**src/rtl/tdc_interval_meter.sv**
```systemverilog
// tdc_interval_meter: start/stop interval measurement from coarse count plus
// fine delay-line thermometer codes. Results are queued in a small FIFO and
// leave through a valid/ready handshake.
module tdc_interval_meter #(
  parameter int TAPS       = 64,
  parameter int TIMEOUT    = 200,
  parameter int FIFO_DEPTH = 4
) (
  input  logic            clk,
  input  logic            rst,
  input  logic            start_hit,
  input  logic            stop_hit,
  input  logic [7:0]      coarse,
  input  logic [TAPS-1:0] therm_start,
  input  logic [TAPS-1:0] therm_stop,
  output logic [16:0]     out_data,
  output logic            out_valid,
  input  logic            out_ready,
  output logic            timeout,
  output logic            overflow,
  output logic            busy
);
  localparam int FW = $clog2(TAPS) + 1;
  localparam int AW = (FIFO_DEPTH > 1) ? $clog2(FIFO_DEPTH) : 1;
  localparam int CW = $clog2(FIFO_DEPTH + 1);
  localparam logic [0:0] IDLE  = 1'b0;
  localparam logic [0:0] ARMED = 1'b1;

  // Bubble-tolerant fine conversion: count every set tap.
  function automatic logic [FW-1:0] popcnt(input logic [TAPS-1:0] v);
    logic [FW-1:0] c;
    c = '0;
    for (int i = 0; i < TAPS; i++) c = c + {{(FW-1){1'b0}}, v[i]};
    return c;
  endfunction

  logic          s1_start_q, s1_start_d, s1_stop_q, s1_stop_d;
  logic [7:0]    s1_coarse_q, s1_coarse_d;
  logic [FW-1:0] s1_fs_q, s1_fs_d, s1_fp_q, s1_fp_d;

  logic [0:0]    state_q, state_d;
  logic [7:0]    elapsed_q, elapsed_d, coarse_s_q, coarse_s_d;
  logic [FW-1:0] fine_s_q, fine_s_d;
  logic          meas, expire;
  logic [7:0]    ref_coarse, cdiff;
  logic [FW-1:0] ref_fine;
  logic [17:0]   prod, raw;
  logic          res_vld_q, res_vld_d;
  logic [16:0]   res_data_q, res_data_d;

  logic [16:0]   mem_q [FIFO_DEPTH];
  logic [AW-1:0] wr_ptr_q, wr_ptr_d, rd_ptr_q, rd_ptr_d;
  logic [CW-1:0] count_q, count_d;
  logic          overflow_q, overflow_d;
  logic          pop, full, wr_en;

  // Stage 1: capture hit flags, coarse count and converted fine codes.
  always_comb begin
    s1_start_d  = start_hit;
    s1_stop_d   = stop_hit;
    s1_coarse_d = coarse;
    s1_fs_d     = popcnt(therm_start);
    s1_fp_d     = popcnt(therm_stop);
  end

  // Arm/measure/timeout decisions; a stop always beats an expiry, a lone
  // start retriggers.
  always_comb begin
    state_d    = state_q;
    elapsed_d  = elapsed_q;
    coarse_s_d = coarse_s_q;
    fine_s_d   = fine_s_q;
    meas       = 1'b0;
    expire     = 1'b0;
    ref_coarse = coarse_s_q;
    ref_fine   = fine_s_q;
    case (state_q)
      IDLE: begin
        if (s1_start_q && s1_stop_q) begin
          meas       = 1'b1;
          ref_coarse = s1_coarse_q;
          ref_fine   = s1_fs_q;
        end else if (s1_start_q) begin
          state_d    = ARMED;
          coarse_s_d = s1_coarse_q;
          fine_s_d   = s1_fs_q;
          elapsed_d  = '0;
        end
      end
      default: begin
        elapsed_d = elapsed_q + 8'd1;
        if (s1_stop_q) begin
          meas    = 1'b1;
          state_d = s1_start_q ? ARMED : IDLE;
        end else if (!s1_start_q && elapsed_q == 8'(TIMEOUT)) begin
          expire  = 1'b1;
          state_d = IDLE;
        end
        if (s1_start_q) begin
          coarse_s_d = s1_coarse_q;
          fine_s_d   = s1_fs_q;
          elapsed_d  = '0;
        end
      end
    endcase
  end

  // Interval arithmetic with clamp; raw[17] is the sign of the 18-bit result.
  always_comb begin
    cdiff     = s1_coarse_q - ref_coarse;
    prod      = {10'd0, cdiff} * 18'(TAPS);
    raw       = prod + 18'(ref_fine) - 18'(s1_fp_q);
    res_vld_d = meas;
    if (raw[17])      res_data_d = {1'b1, 16'h0000};
    else if (raw[16]) res_data_d = {1'b1, 16'hffff};
    else              res_data_d = {1'b0, raw[15:0]};
  end

  // FIFO bookkeeping; a pop in the same cycle makes room for a push when full.
  always_comb begin
    pop        = (count_q != '0) && out_ready;
    full       = (count_q == CW'(FIFO_DEPTH));
    wr_en      = res_vld_q && (!full || pop);
    wr_ptr_d   = wr_ptr_q;
    rd_ptr_d   = rd_ptr_q;
    if (wr_en) wr_ptr_d = (wr_ptr_q == AW'(FIFO_DEPTH-1)) ? '0 : wr_ptr_q + AW'(1);
    if (pop)   rd_ptr_d = (rd_ptr_q == AW'(FIFO_DEPTH-1)) ? '0 : rd_ptr_q + AW'(1);
    count_d    = count_q + CW'(wr_en) - CW'(pop);
    overflow_d = overflow_q | (res_vld_q && full && !pop);
  end

  // State registers, all cleared by reset.
  always_ff @(posedge clk or posedge rst) begin
    if (rst) begin
      s1_start_q <= 1'b0;  s1_stop_q <= 1'b0;  s1_coarse_q <= '0;
      s1_fs_q    <= '0;    s1_fp_q   <= '0;
      state_q    <= IDLE;  elapsed_q <= '0;    coarse_s_q  <= '0;
      fine_s_q   <= '0;    res_vld_q <= 1'b0;  res_data_q  <= '0;
      wr_ptr_q   <= '0;    rd_ptr_q  <= '0;    count_q     <= '0;
      overflow_q <= 1'b0;
    end else begin
      s1_start_q <= s1_start_d;  s1_stop_q <= s1_stop_d;  s1_coarse_q <= s1_coarse_d;
      s1_fs_q    <= s1_fs_d;     s1_fp_q   <= s1_fp_d;
      state_q    <= state_d;     elapsed_q <= elapsed_d;  coarse_s_q  <= coarse_s_d;
      fine_s_q   <= fine_s_d;    res_vld_q <= res_vld_d;  res_data_q  <= res_data_d;
      wr_ptr_q   <= wr_ptr_d;    rd_ptr_q  <= rd_ptr_d;   count_q     <= count_d;
      overflow_q <= overflow_d;
    end
  end

  // FIFO storage; empty slots are never observed, so no reset is needed.
  always_ff @(posedge clk) begin
    if (wr_en) mem_q[wr_ptr_q] <= res_data_q;
  end

  assign out_valid = (count_q != '0);
  assign out_data  = out_valid ? mem_q[rd_ptr_q] : 17'd0;
  assign timeout   = expire;
  assign overflow  = overflow_q;
  assign busy      = (state_q == ARMED);
endmodule

```
**config.mk**
```make
export PLATFORM = ihp-sg13g2
export DESIGN_NAME = tdc_interval_meter
export DESIGN_NICKNAME = d
export VERILOG_FILES = /design/src/rtl/tdc_interval_meter.sv
export SDC_FILE = /design/constraint.sdc
export NUM_CORES = 1
export LEC_CHECK = 0
export ABC_AREA = 1
export BUFFER_PORTS_ARGS = -buffer_cell sg13g2_buf_4
export CORE_ASPECT_RATIO = 1.5
export CORE_MARGIN = 25
export CORE_UTILIZATION = 50
export CTS_CLUSTER_DIAMETER = 80
export DETAILED_ROUTE_END_ITERATION = 8
export PLACE_DENSITY_LB_ADDON = 0.2
export SLEW_MARGIN = 20
export SYNTH_ARGS = -nofsm -noshare
export SYNTH_HDL_FRONTEND = slang
export SYNTH_SLANG_ARGS = --single-unit
```
**constraint.sdc**
```tcl
create_clock -name clk -period 3.41 [get_ports clk]
set_input_delay 0.5115 -clock clk [delete_from_list [all_inputs] [get_ports clk]]
set_output_delay 0.5115 -clock clk [all_outputs]
set_load 0.1 [all_outputs]
```
**ihp-sg13g2_excerpts/config.mk**
```make
# Excerpt of ihp-sg13g2/config.mk
# The design's config.mk overrides what is set with ?=.
export DONT_USE_CELLS += \
sg13g2_lgcp_1 \
sg13g2_sighold \
sg13g2_slgcp_1 \
sg13g2_dfrbp_2
export CORE_MARGIN ?= 17.5
export PLACE_DENSITY ?= 0.65
export MIN_ROUTING_LAYER    ?= Metal2
export MAX_ROUTING_LAYER    ?= Metal5
```
**ihp-sg13g2_excerpts/tech.lef**
```lef
# Excerpt of ihp-sg13g2/lef/sg13g2_tech.lef
LAYER Metal1
  TYPE ROUTING ;
  DIRECTION HORIZONTAL ;
  PITCH 0.42 ;
  WIDTH 0.16 ;
END Metal1
LAYER Metal2
  TYPE ROUTING ;
  DIRECTION VERTICAL ;
  PITCH 0.48 ;
  WIDTH 0.20 ;
END Metal2
LAYER Metal3
  TYPE ROUTING ;
  DIRECTION HORIZONTAL ;
  PITCH 0.42 ;
  WIDTH 0.20 ;
END Metal3
LAYER Metal4
  TYPE ROUTING ;
  DIRECTION VERTICAL ;
  PITCH 0.48 ;
  WIDTH 0.20 ;
END Metal4
LAYER Metal5
  TYPE ROUTING ;
  DIRECTION HORIZONTAL ;
  PITCH 0.42 ;
  WIDTH 0.20 ;
END Metal5
# Excerpt of ihp-sg13g2/lef/sg13g2_stdcell.lef
SITE CoreSite
  CLASS CORE ;
  SIZE 0.48 BY 3.78 ;
END CoreSite
```
**ihp-sg13g2_excerpts/setRC.tcl**
```tcl
# Excerpt of ihp-sg13g2/setRC.tcl
# kohm/um and pF/um, for estimates until the routed wires are extracted.
set_layer_rc -layer Metal2 -resistance 2.53519E-03 -capacitance 1.69121E-04
set_layer_rc -layer Metal3 -resistance 1.54329E-03 -capacitance 1.82832E-04
set_layer_rc -layer Metal4 -resistance 6.31424E-04 -capacitance 1.66454E-04
set_layer_rc -layer Metal5 -resistance 6.84051E-04 -capacitance 8.57431E-05
set_wire_rc -signal -resistance 2.07259E-03 -capacitance 1.73072E-04
set_wire_rc -clock -resistance 2.48603E-03 -capacitance 1.44812E-04
```
**ihp-sg13g2_excerpts/cells.lib**
```liberty
/* Excerpt of the cell library that the flow read, with its values unchanged. It holds, for a
   selection of cell families, the type with the most instances after synthesis. Some cells of the
   worst setup path after synthesis are included. Delay tables are given for some arcs of that path,
   cut to the rows and columns near its slews and loads. Everything else is left out. */
/* ihp-sg13g2/lib/sg13g2_stdcell_typ_1p20V_25C.lib */
library (sg13g2_stdcell_typ_1p20V_25C) {
  delay_model : table_lookup;
  capacitive_load_unit (1,pf);
  leakage_power_unit : "1pW";
  time_unit : "1ns";
  voltage_unit : "1V";
  nom_temperature : 25;
  nom_voltage : 1.2;
  operating_conditions (sg13g2_stdcell_typ_1p20V_25C) {
    process : 1;
    temperature : 25;
    voltage : 1.2;
  }
  lu_table_template (TIMING_DELAY_7x7ds1) {
    variable_1 : input_net_transition;
    variable_2 : total_output_net_capacitance;
  }
  cell (sg13g2_buf_8) {
    area : 23.5872;
    pin (X) {
      direction : "output";
      function : "A";
      max_capacitance : 2.4;
      timing () {
        related_pin : "A";
        timing_sense : positive_unate;
        timing_type : combinational;
        cell_rise (TIMING_DELAY_7x7ds1) {
          index_1 ("0.0186, 0.0966, 0.174");
          index_2 ("0.001, 0.1872");
          values ( \
            "0.0558704, 0.128711", \
            "0.0936785, 0.167695", \
            "0.118276, 0.194256" \
          );
        }
      }
    }
    pin (A) {
      direction : "input";
      capacitance : 0.00856578;
    }
  }
  cell (sg13g2_dfrbpq_1) {
    area : 48.9888;
    cell_leakage_power : 510.516;
    pin (Q) {
      direction : "output";
      function : "IQ";
      max_capacitance : 0.3;
    }
    pin (CLK) {
      direction : "input";
      capacitance : 0.00276968;
    }
    pin (D) {
      direction : "input";
      capacitance : 0.00141962;
    }
    pin (RESET_B) {
      direction : "input";
      capacitance : 0.00508666;
    }
    ff (IQ,IQN) {
      clear : "RESET_B'";
      clocked_on : "CLK";
      next_state : "D";
    }
  }
  cell (sg13g2_inv_1) {
    area : 5.4432;
    cell_leakage_power : 63.0032;
    pin (Y) {
      direction : "output";
      function : "!(A)";
      max_capacitance : 0.3;
    }
    pin (A) {
      direction : "input";
      capacitance : 0.00286745;
    }
  }
  cell (sg13g2_nand2_1) {
    area : 7.2576;
    cell_leakage_power : 81.2456;
    pin (Y) {
      direction : "output";
      function : "!(A*B)";
      max_capacitance : 0.3;
    }
    pin (A) {
      direction : "input";
      capacitance : 0.00288593;
    }
    pin (B) {
      direction : "input";
      capacitance : 0.00297812;
    }
  }
  cell (sg13g2_nand2_2) {
    area : 10.8864;
    pin (Y) {
      direction : "output";
      function : "!(A*B)";
      max_capacitance : 0.6;
      timing () {
        related_pin : "A";
        timing_sense : negative_unate;
        timing_type : combinational;
        cell_rise (TIMING_DELAY_7x7ds1) {
          index_1 ("0.0186, 0.0966, 0.174");
          index_2 ("0.001, 0.0468");
          values ( \
            "0.0204448, 0.0866931", \
            "0.0389719, 0.129352", \
            "0.0479238, 0.162963" \
          );
        }
      }
    }
    pin (A) {
      direction : "input";
      capacitance : 0.00559162;
    }
    pin (B) {
      direction : "input";
      capacitance : 0.00571313;
    }
  }
  cell (sg13g2_nand3_1) {
    area : 9.072;
    pin (Y) {
      direction : "output";
      function : "!(A*B*C)";
      max_capacitance : 0.3;
      timing () {
        related_pin : "C";
        timing_sense : negative_unate;
        timing_type : combinational;
        cell_fall (TIMING_DELAY_7x7ds1) {
          index_1 ("0.0186, 0.0966, 0.174, 0.3294");
          index_2 ("0.001, 0.0234");
          values ( \
            "0.0571511, 0.192513", \
            "0.0828929, 0.223763", \
            "0.099889, 0.250183", \
            "0.123249, 0.295429" \
          );
        }
      }
    }
    pin (A) {
      direction : "input";
      capacitance : 0.00287977;
    }
    pin (B) {
      direction : "input";
      capacitance : 0.00300949;
    }
    pin (C) {
      direction : "input";
      capacitance : 0.00297917;
    }
  }
  cell (sg13g2_xnor2_1) {
    area : 14.5152;
    pin (Y) {
      direction : "output";
      function : "!(A^B)";
      max_capacitance : 0.3;
      timing () {
        related_pin : "A";
        timing_sense : non_unate;
        timing_type : combinational;
        cell_rise (TIMING_DELAY_7x7ds1) {
          index_1 ("0.0186, 0.0966, 0.174");
          index_2 ("0.001, 0.0234");
          values ( \
            "0.0543961, 0.186415", \
            "0.0819378, 0.218583", \
            "0.0990472, 0.246367" \
          );
        }
      }
      timing () {
        related_pin : "B";
        timing_sense : non_unate;
        timing_type : combinational;
        cell_rise (TIMING_DELAY_7x7ds1) {
          index_1 ("0.0186, 0.0966, 0.174");
          index_2 ("0.001, 0.0234");
          values ( \
            "0.04714, 0.18021", \
            "0.0754391, 0.216223", \
            "0.0931871, 0.250497" \
          );
        }
      }
    }
    pin (A) {
      direction : "input";
      capacitance : 0.00562179;
    }
    pin (B) {
      direction : "input";
      capacitance : 0.00508831;
    }
  }
}
```
# Word level (Yosys, flattened, before mapping)

Memories as Yosys holds them, arrays and structs flattened.
Cells that the tools add are included.

Register bits: 74
Bits in writable memories: 68
Input bits: 141
Output and inout bits: 21
Logic and storage cells: 201
Memories: 1

Memory list:

| memory | words | bits a word | rd ports | clocked after memory_dff | wr ports | RTL line | text |
|---|---|---|---|---|---|---|---|
| mem_q  | 4     | 17          | 1        | 0                        | 1        | 51       | `logic [16:0] mem_q [FIFO_DEPTH];` |

$add $sub $neg: 134
Eq/ne operators: 5
Muxes and demuxes: 32
Bitwise operators: 1
Reduce and logical (&&, ||, !) cells: 13

Operators with widths:

| kind                                                           | count |
|---|---|
| 7-bit by 1-bit adder with 7-bit output                         | 114 |
| 8-bit 2-to-1 mux                                               | 9 |
| 17-bit 2-to-1 mux                                              | 3 |
| 7-bit 2-to-1 mux                                               | 5 |
| 15-bit by 7-bit subtractor with 16-bit output                  | 1 |
| 14-bit by 7-bit adder with 15-bit output                       | 1 |
| 6-bit by 1-bit adder with 7-bit output                         | 2 |
| 1-bit 2-to-1 mux                                               | 13 |
| 5-bit by 1-bit adder with 6-bit output                         | 2 |
| 4-bit by 1-bit adder with 5-bit output                         | 2 |
| 3-bit by 1-bit adder with 4-bit output                         | 2 |
| 8-bit by 1-bit adder with 8-bit output (second input constant) | 1 |
| 8-bit equality test (second input constant)                    | 1 |
| 8-bit subtractor                                               | 1 |
| 2-bit by 1-bit adder with 3-bit output                         | 2 |
| 1-bit logical AND                                              | 6 |
| 1-bit by 1-bit adder with 2-bit output                         | 2 |
| 2-bit by 1-bit adder with 2-bit output (second input constant) | 2 |
| 2-bit equality test (second input constant)                    | 2 |
| 2-bit 2-to-1 mux                                               | 2 |
| 3-bit by 1-bit adder with 3-bit output                         | 1 |
| 3-bit equality test (second input constant)                    | 1 |
| 1-bit zero test                                                | 3 |
| 3-bit nonzero test                                             | 1 |
| other kinds (6)                                                | 6 |

# Logic depth before layout (Yosys ltp)

Depth after elaboration: 63
Depth in mapped cells: 41
Depth with buffers taken out: 40

# Worst setup path before layout

Ideal clock, no wire load.

Path kind: input-to-reg
Start: in therm_start[17]
End: reg s1_fs_q[5]
Library setup time: 0.118 ns
Arrival time: 2.916 ns
Required time: 3.292 ns
Slack: 0.376 ns
Stages: 34
Path buffers: 3
Cells stage by stage: xnor2_1 nand2b_1 nand3_1 nand2_2 nand2_1 nand2_1 nand2_1 nand2_2 xnor2_1 nand3_1 nand3_1 buf_8 nand2_2 nand2_2 nand3_1 buf_8 a21oi_2 inv_1 nand2_2 nand3_1 and2_1 buf_2 nand2b_2 nand3_1 nand2_1 xnor2_1 nand2_2 nand2_2 nand2_2 nand2_2 nand2_2 nand2_1 nand2_2 nand2_2

Word-level cells in the longest chain between the ends: 47

Ends and longest elaborated chain:

| element                                               | RTL line | text |
|---|---|---|
| start: declaration                                    | 14       | `input logic [TAPS-1:0] therm_start,` |
| 7-bit by 1-bit adder with 7-bit output (47 in series) | 33       | `for (int i = 0; i < TAPS; i++) c = c + {{(FW-1){1'b0}}, v[i]};` |
| named net s1_fs_d[5]                                  | 39       | `logic [FW-1:0] s1_fs_q, s1_fs_d, s1_fp_q, s1_fp_d;` |
| end signal: assignment                                | 143      | `s1_fs_q <= s1_fs_d; s1_fp_q <= s1_fp_d;` |
| end: declaration                                      | 39       |  |

The timed path passes the listed nets, and every way through them passes these cells.
A chain may end at the register's enable or synchronous reset.

# Final worst setup path

Start: in therm_start[13]
End: reg s1_fs_q[5]

Word-level cells in the longest chain between the ends: 51

Ends and longest elaborated chain:

| element                                               | RTL line |
|---|---|
| 7-bit by 1-bit adder with 7-bit output (51 in series) | 33 |
| named net s1_fs_d[5]                                  | 39 |

The timed path passes the listed nets, and every way through them passes these cells.

# Use of the excerpt's cells after synthesis

Instances and area:

| cell                          | count | area (µm²) |
|---|---|---|
| nand2_1                       | 317   | 2,300.7 |
| inv_1                         | 251   | 1,366.2 |
| nand3_1                       | 149   | 1,351.7 |
| dfrbpq_1                      | 137   | 6,711.5 |
| xnor2_1                       | 131   | 1,901.5 |
| nand2_2                       | 65    | 707.6 |
| buf_8                         | 2     | 47.2 |
| types not in the excerpt (25) | 638   | 5,958.5 |
| all cells                     | 1,690 | 20,344.8 |

# Slew, load and delay along the worst setup path after synthesis

Ideal clock, no wire load.

Path kind: input-to-reg
Arrival at the input port: 0.5115 ns

Arc by arc:

| cell              | pins     | edge in and out | slew at the input (ns) | output load (pF) | cell delay (ns) | arrival at the output (ns) |
|---|---|---|---|---|---|---|
| xnor2_1           | A to Y   | fall to rise    | 0.0000                 | 0.0106           | 0.1041          | 0.6156 |
| nand2b_1          | A_N to Y | rise to rise    | 0.1156                 | 0.0058           | 0.1049          | 0.7206 |
| nand3_1           | A to Y   | rise to fall    | 0.0394                 | 0.0112           | 0.1139          | 0.8345 |
| nand2_2           | A to Y   | fall to rise    | 0.1166                 | 0.0059           | 0.0517          | 0.8861 |
| nand2_1           | A to Y   | rise to fall    | 0.0408                 | 0.0057           | 0.0575          | 0.9437 |
| nand2_1           | A to Y   | fall to rise    | 0.0509                 | 0.0029           | 0.0377          | 0.9814 |
| nand2_1           | A to Y   | rise to fall    | 0.0377                 | 0.0083           | 0.0678          | 1.0492 |
| nand2_2           | B to Y   | fall to rise    | 0.0614                 | 0.0103           | 0.0534          | 1.1025 |
| xnor2_1           | B to Y   | rise to rise    | 0.0460                 | 0.0093           | 0.1072          | 1.2098 |
| nand3_1           | C to Y   | rise to fall    | 0.1094                 | 0.0058           | 0.1160          | 1.3258 |
| nand3_1           | B to Y   | fall to rise    | 0.0773                 | 0.0087           | 0.0762          | 1.4020 |
| buf_8             | A to X   | rise to rise    | 0.0621                 | 0.0151           | 0.0825          | 1.4845 |
| [... 10 more ...] | --       | --              | --                     | --               | --              | -- |
| nand2b_2          | A_N to Y | fall to fall    | 0.0290                 | 0.0057           | 0.0999          | 2.2896 |
| nand3_1           | A to Y   | fall to rise    | 0.0449                 | 0.0091           | 0.0591          | 2.3488 |
| nand2_1           | B to Y   | rise to fall    | 0.0567                 | 0.0051           | 0.0651          | 2.4138 |
| xnor2_1           | B to Y   | fall to rise    | 0.0457                 | 0.0118           | 0.1222          | 2.5360 |
| nand2_2           | B to Y   | rise to fall    | 0.1329                 | 0.0086           | 0.0837          | 2.6197 |
| nand2_2           | A to Y   | fall to rise    | 0.0598                 | 0.0109           | 0.0473          | 2.6670 |
| nand2_2           | A to Y   | rise to fall    | 0.0459                 | 0.0055           | 0.0457          | 2.7127 |
| nand2_2           | A to Y   | fall to rise    | 0.0441                 | 0.0109           | 0.0425          | 2.7552 |
| nand2_2           | A to Y   | rise to fall    | 0.0427                 | 0.0057           | 0.0452          | 2.8004 |
| nand2_1           | A to Y   | fall to rise    | 0.0444                 | 0.0057           | 0.0446          | 2.8450 |
| nand2_2           | A to Y   | rise to fall    | 0.0441                 | 0.0055           | 0.0452          | 2.8902 |
| nand2_2           | A to Y   | fall to rise    | 0.0366                 | 0.0014           | 0.0254          | 2.9155 |

Arrival time: 2.9155 ns
Required time: 3.2920 ns
Slack: 0.3764 ns

==> results.rst <==
.. list-table::
   :header-rows: 1

   * - Metric
     - Value
   * - Relative slew slack
     - 0.7771
   * - WL Metal2
     - 20650 µm
   * - Reg-to-Reg Start
     - s1_stop_q
   * - Worst-margin pin slew
     - around 0.56 ns
   * - CTS Hold Buffers Added
     - 0
   * - Setup slack of the critical path after layout
     - slightly below 0.4 ns
   * - Cell type contributing the most total cell area after synthesis
     - sg13g2_dfrbpq_1
   * - Summed negative setup slack over all endpoints
     - 0 ns
   * - Number of antenna-violating nets in the routed design
     - 0
   * - Std-Cell Rows
     - 64
   * - Filler Cells Inserted
     - 2155
   * - IO buf count
     - 160
   * - Fraction of layout instances using a drive strength above 1
     - 0.1491
   * - Result of the run
     - complete, but fails checks
   * - GRT Residual Overflow
     - 0
   * - DIE HEIGHT
     - 297.1 µm
   * - Worst Setup Start Kind
     - primary input
   * - Setup repair after global routing missed its margin
     - false
   * - Die width
     - between 200 and 250 µm
   * - Number of antenna violations at the first check in global routing
     - 0
   * - Final clock skew
     - approximately 0.0087 ns
   * - GRT Max-Usage Layer
     - Metal2
   * - Routed via count
     - 10030
   * - Clock period minus worst slack
     - 3.026 ns
   * - Share of the cycle needed by the critical path after routing
     - 0.8874
   * - IO Count
     - about 160
   * - Endpoints failing setup
     - 0
   * - Cell at the root of the clock tree
     - sg13g2_buf_8
   * - Pins over their slew limit
     - 0
   * - Failing checks
     - fanout limit
   * - Count of distinct cell types in the synthesized netlist
     - 32
   * - Wire length of the first global-routing pass
     - 57440 µm
   * - Placed Cells
     - 1920
   * - Insertion delay of the later-clocked pin in the worst-skew pair
     - ~0.37 ns
   * - Classification of the worst setup path
     - primary input to flop
   * - Number of resized instances in the post-cts repair step
     - 0
   * - Share of Yosys cell area claimed by the top area cell type
     - 0.3299
   * - Worst min-delay path class
     - primary input to flop
   * - GR Metal2 Demand/Resource
     - 0.1961
   * - Antenna diode count
     - 0
   * - Routed wirelength normalized by instance count
     - 17.45 µm
   * - Metal4 layer usage reported by global route
     - 0.002028
   * - Clock-pin transition on the worst setup and hold timing paths
     - 0.03 ns
   * - Fmax
     - roughly 330 MHz
   * - Top fanout value on the critical path
     - 4
   * - Hold Path Origin
     - coarse[6]
   * - Clock tree from TritonCTS
     - done
   * - Metal4 wire length
     - between 1000 and 1500 µm
   * - Sequential area share after synthesis
     - 0.3299
   * - NumNets Final
     - roughly 2100
   * - Synth Warn #
     - 1
   * - Via density
     - 5.068
   * - Commonest cells in the netlist
     - sg13g2_nand2_1 (317), sg13g2_inv_1 (251), sg13g2_nand3_1 (149), sg13g2_dfrbpq_1 (137), sg13g2_xnor2_1 (131)
   * - CP Data Arrival Time
     - between 3 and 4 ns
   * - Gate count of the mapped netlist
     - 1690
   * - Average size of a mapped cell
     - 12.04 µm²
   * - Sort of element at the end of the critical path
     - flop
   * - Critical path launch point
     - therm_start[13]
   * - Signed area change from the synthesized netlist to the final layout
     - 21.29%
   * - Required time at the endpoint of the critical path
     - around 3.7 ns
   * - Number of levels the H-tree was split into
     - 5
   * - Overall die area
     - between 60000 and 70000 µm²
   * - Predominant post-synthesis flop cell
     - sg13g2_dfrbpq_1
   * - Crit-path max cell delay
     - approximately 0.22 ns
   * - CP max stage cell
     - sg13g2_nand3_1
   * - Seq cells post-synth
     - around 140
   * - Total clock buffers created by CTS
     - between 40 and 50
   * - Count of endpoints failing hold in the final timing report
     - 0
   * - Maximum number of pins on one net before global-route repair
     - 17
   * - MaxCap Viol Count
     - 0
   * - Final core utilization
     - 0.6213
   * - Metal3 wire length
     - about 13000 µm
   * - Cell Count, Final, Fillers Out
     - roughly 2000
   * - Most frequent cell on the critical path
     - sg13g2_nand3_1
   * - DRT Wirelength
     - about 35000 µm
   * - DRT Pass-1 Iters
     - 4
   * - Core Box Area
     - ~40000 µm²
   * - Mapped Area
     - 20340 µm²
   * - Estimated wirelength of the detail-placed design
     - approximately 29000 µm
   * - Longest Clk Path Bufs
     - 3
   * - Weighted congestion reported at the end of routability-driven placement
     - about 0.54
   * - Remaining routing DRC violations
     - 0
   * - GR Layer Usage Metal3
     - 0.1045
   * - Most common cell in the netlist
     - sg13g2_nand2_1
   * - Pins over their fanout limit
     - 1
   * - Global-route usage over all layers
     - 0.07347
   * - Clock Sink Count
     - between 100 and 150
   * - Top area cells in the synthesized netlist
     - sg13g2_dfrbpq_1 (33%), sg13g2_nand2_1 (11%), sg13g2_xnor2_1 (9.3%)
   * - Flop2flop setup slack
     - 0.81 ns
   * - Starting density of the core
     - 0.5123
   * - Post-CTS setup buffer count
     - 0
   * - Number of well taps
     - 0
   * - First DRT Iteration DRCs
     - roughly 410
   * - Post-Place Worst Slack
     - around 0.0091 ns
   * - Vias in the first global route
     - between 10000 and 15000
[layer usage]
layer   part of all wire  up-vias
Metal5                 0        -
Metal4             0.029        0
Metal3              0.37      152
Metal2              0.60     3974
Metal1                 -     5899
[cell type report]
class	instances	area, µm²	area share
multi-input cells	1250	11840	0.4797
clock inverters	9	48.99	0.001985
repair buffers	216	2729	0.1106
flip-flops and latches	137	6711	0.2720
tie cells	65	471.7	0.01912
inverters	252	1374	0.05566
clock buffers	49	1504	0.06096
[sequential cells by signal (all words and copies together), names as in the netlist]
signal,cells
mem_q,64
res_data_q,16
coarse_s_q,8
elapsed_q,8
s1_coarse_q,8
fine_s_q,7
s1_fp_q,7
s1_fs_q,7
count_q,3
rd_ptr_q,2
wr_ptr_q,2
busy,1
overflow,1
res_vld_q,1
s1_start_q,1
s1_stop_q,1
[path summary, 6_finish.rpt]
path,end,cells after the start
worst max-delay path,s1_fs_q[5],31
max in group asynchronous,fine_s_q[0],5
worst max register to register,res_data_q[13],24
min in group asynchronous,s1_coarse_q[6],2
worst min register to register,mem_q[0][7],2
worst min-delay path,s1_coarse_q[6],1
[metrics by stage]
stage	hold WS, ns	area [µm²]
after floorplan	0.2602	20800
after global placement	0.2729	23120
after detailed placement	0.2788	23120
after CTS	0.2141	24680
after global routing	0.1929	24680
final	0.2345	24680
[critical path: cells and delay by family]
kind | cells | cell delay [ns]
XOR/XNOR | 2 | 0.28
buffers and inverters | 2 | 0.10
AND/OR/NAND/NOR | 26 | 2.21
AO/OA/AOI/OAI | 1 | 0.18
[cells by family (layout without fill, tap and decap cells)]
family / count (synthesis) / after routing / synth area share
AO/OA/AOI/OAI: 257 / 257 / 0.1192
XOR/XNOR: 182 / 182 / 0.1298
buffers and inverters: 301 / 526 / 0.08758
flip-flops: 137 / 137 / 0.3299
multiplexers: 1 / 1 / 0.0008918
other: 2 / 65 / 0.0007135
AND/OR/NAND/NOR: 810 / 810 / 0.3318
[placed cells by master (no fill, tap or decap), types with 13 or more instances in the layout]
cell type        netlist  layout
sg13g2_nor2b_1        37      37
sg13g2_nand2_1       317     317
sg13g2_nand3_1       149     149
sg13g2_buf_1          42      56
sg13g2_buf_16          0      16
sg13g2_inv_1         251     260
sg13g2_a21oi_2        13      13
sg13g2_a21oi_1       122     122
sg13g2_and2_1         20      20
sg13g2_buf_4           2     160
sg13g2_nor3_1         20      20
sg13g2_xor2_1         51      51
sg13g2_nand2_2        65      65
sg13g2_buf_8           2      33
sg13g2_xnor2_1       131     131
sg13g2_o21ai_1       115     115
sg13g2_tiehi           1      64
sg13g2_nor2_1        107     107
sg13g2_dfrbpq_1      137     137
sg13g2_nand2b_1       72      72
Power is not shown: default switching activity piles up to over one toggle a cycle in this logic, so the estimate is an artifact.
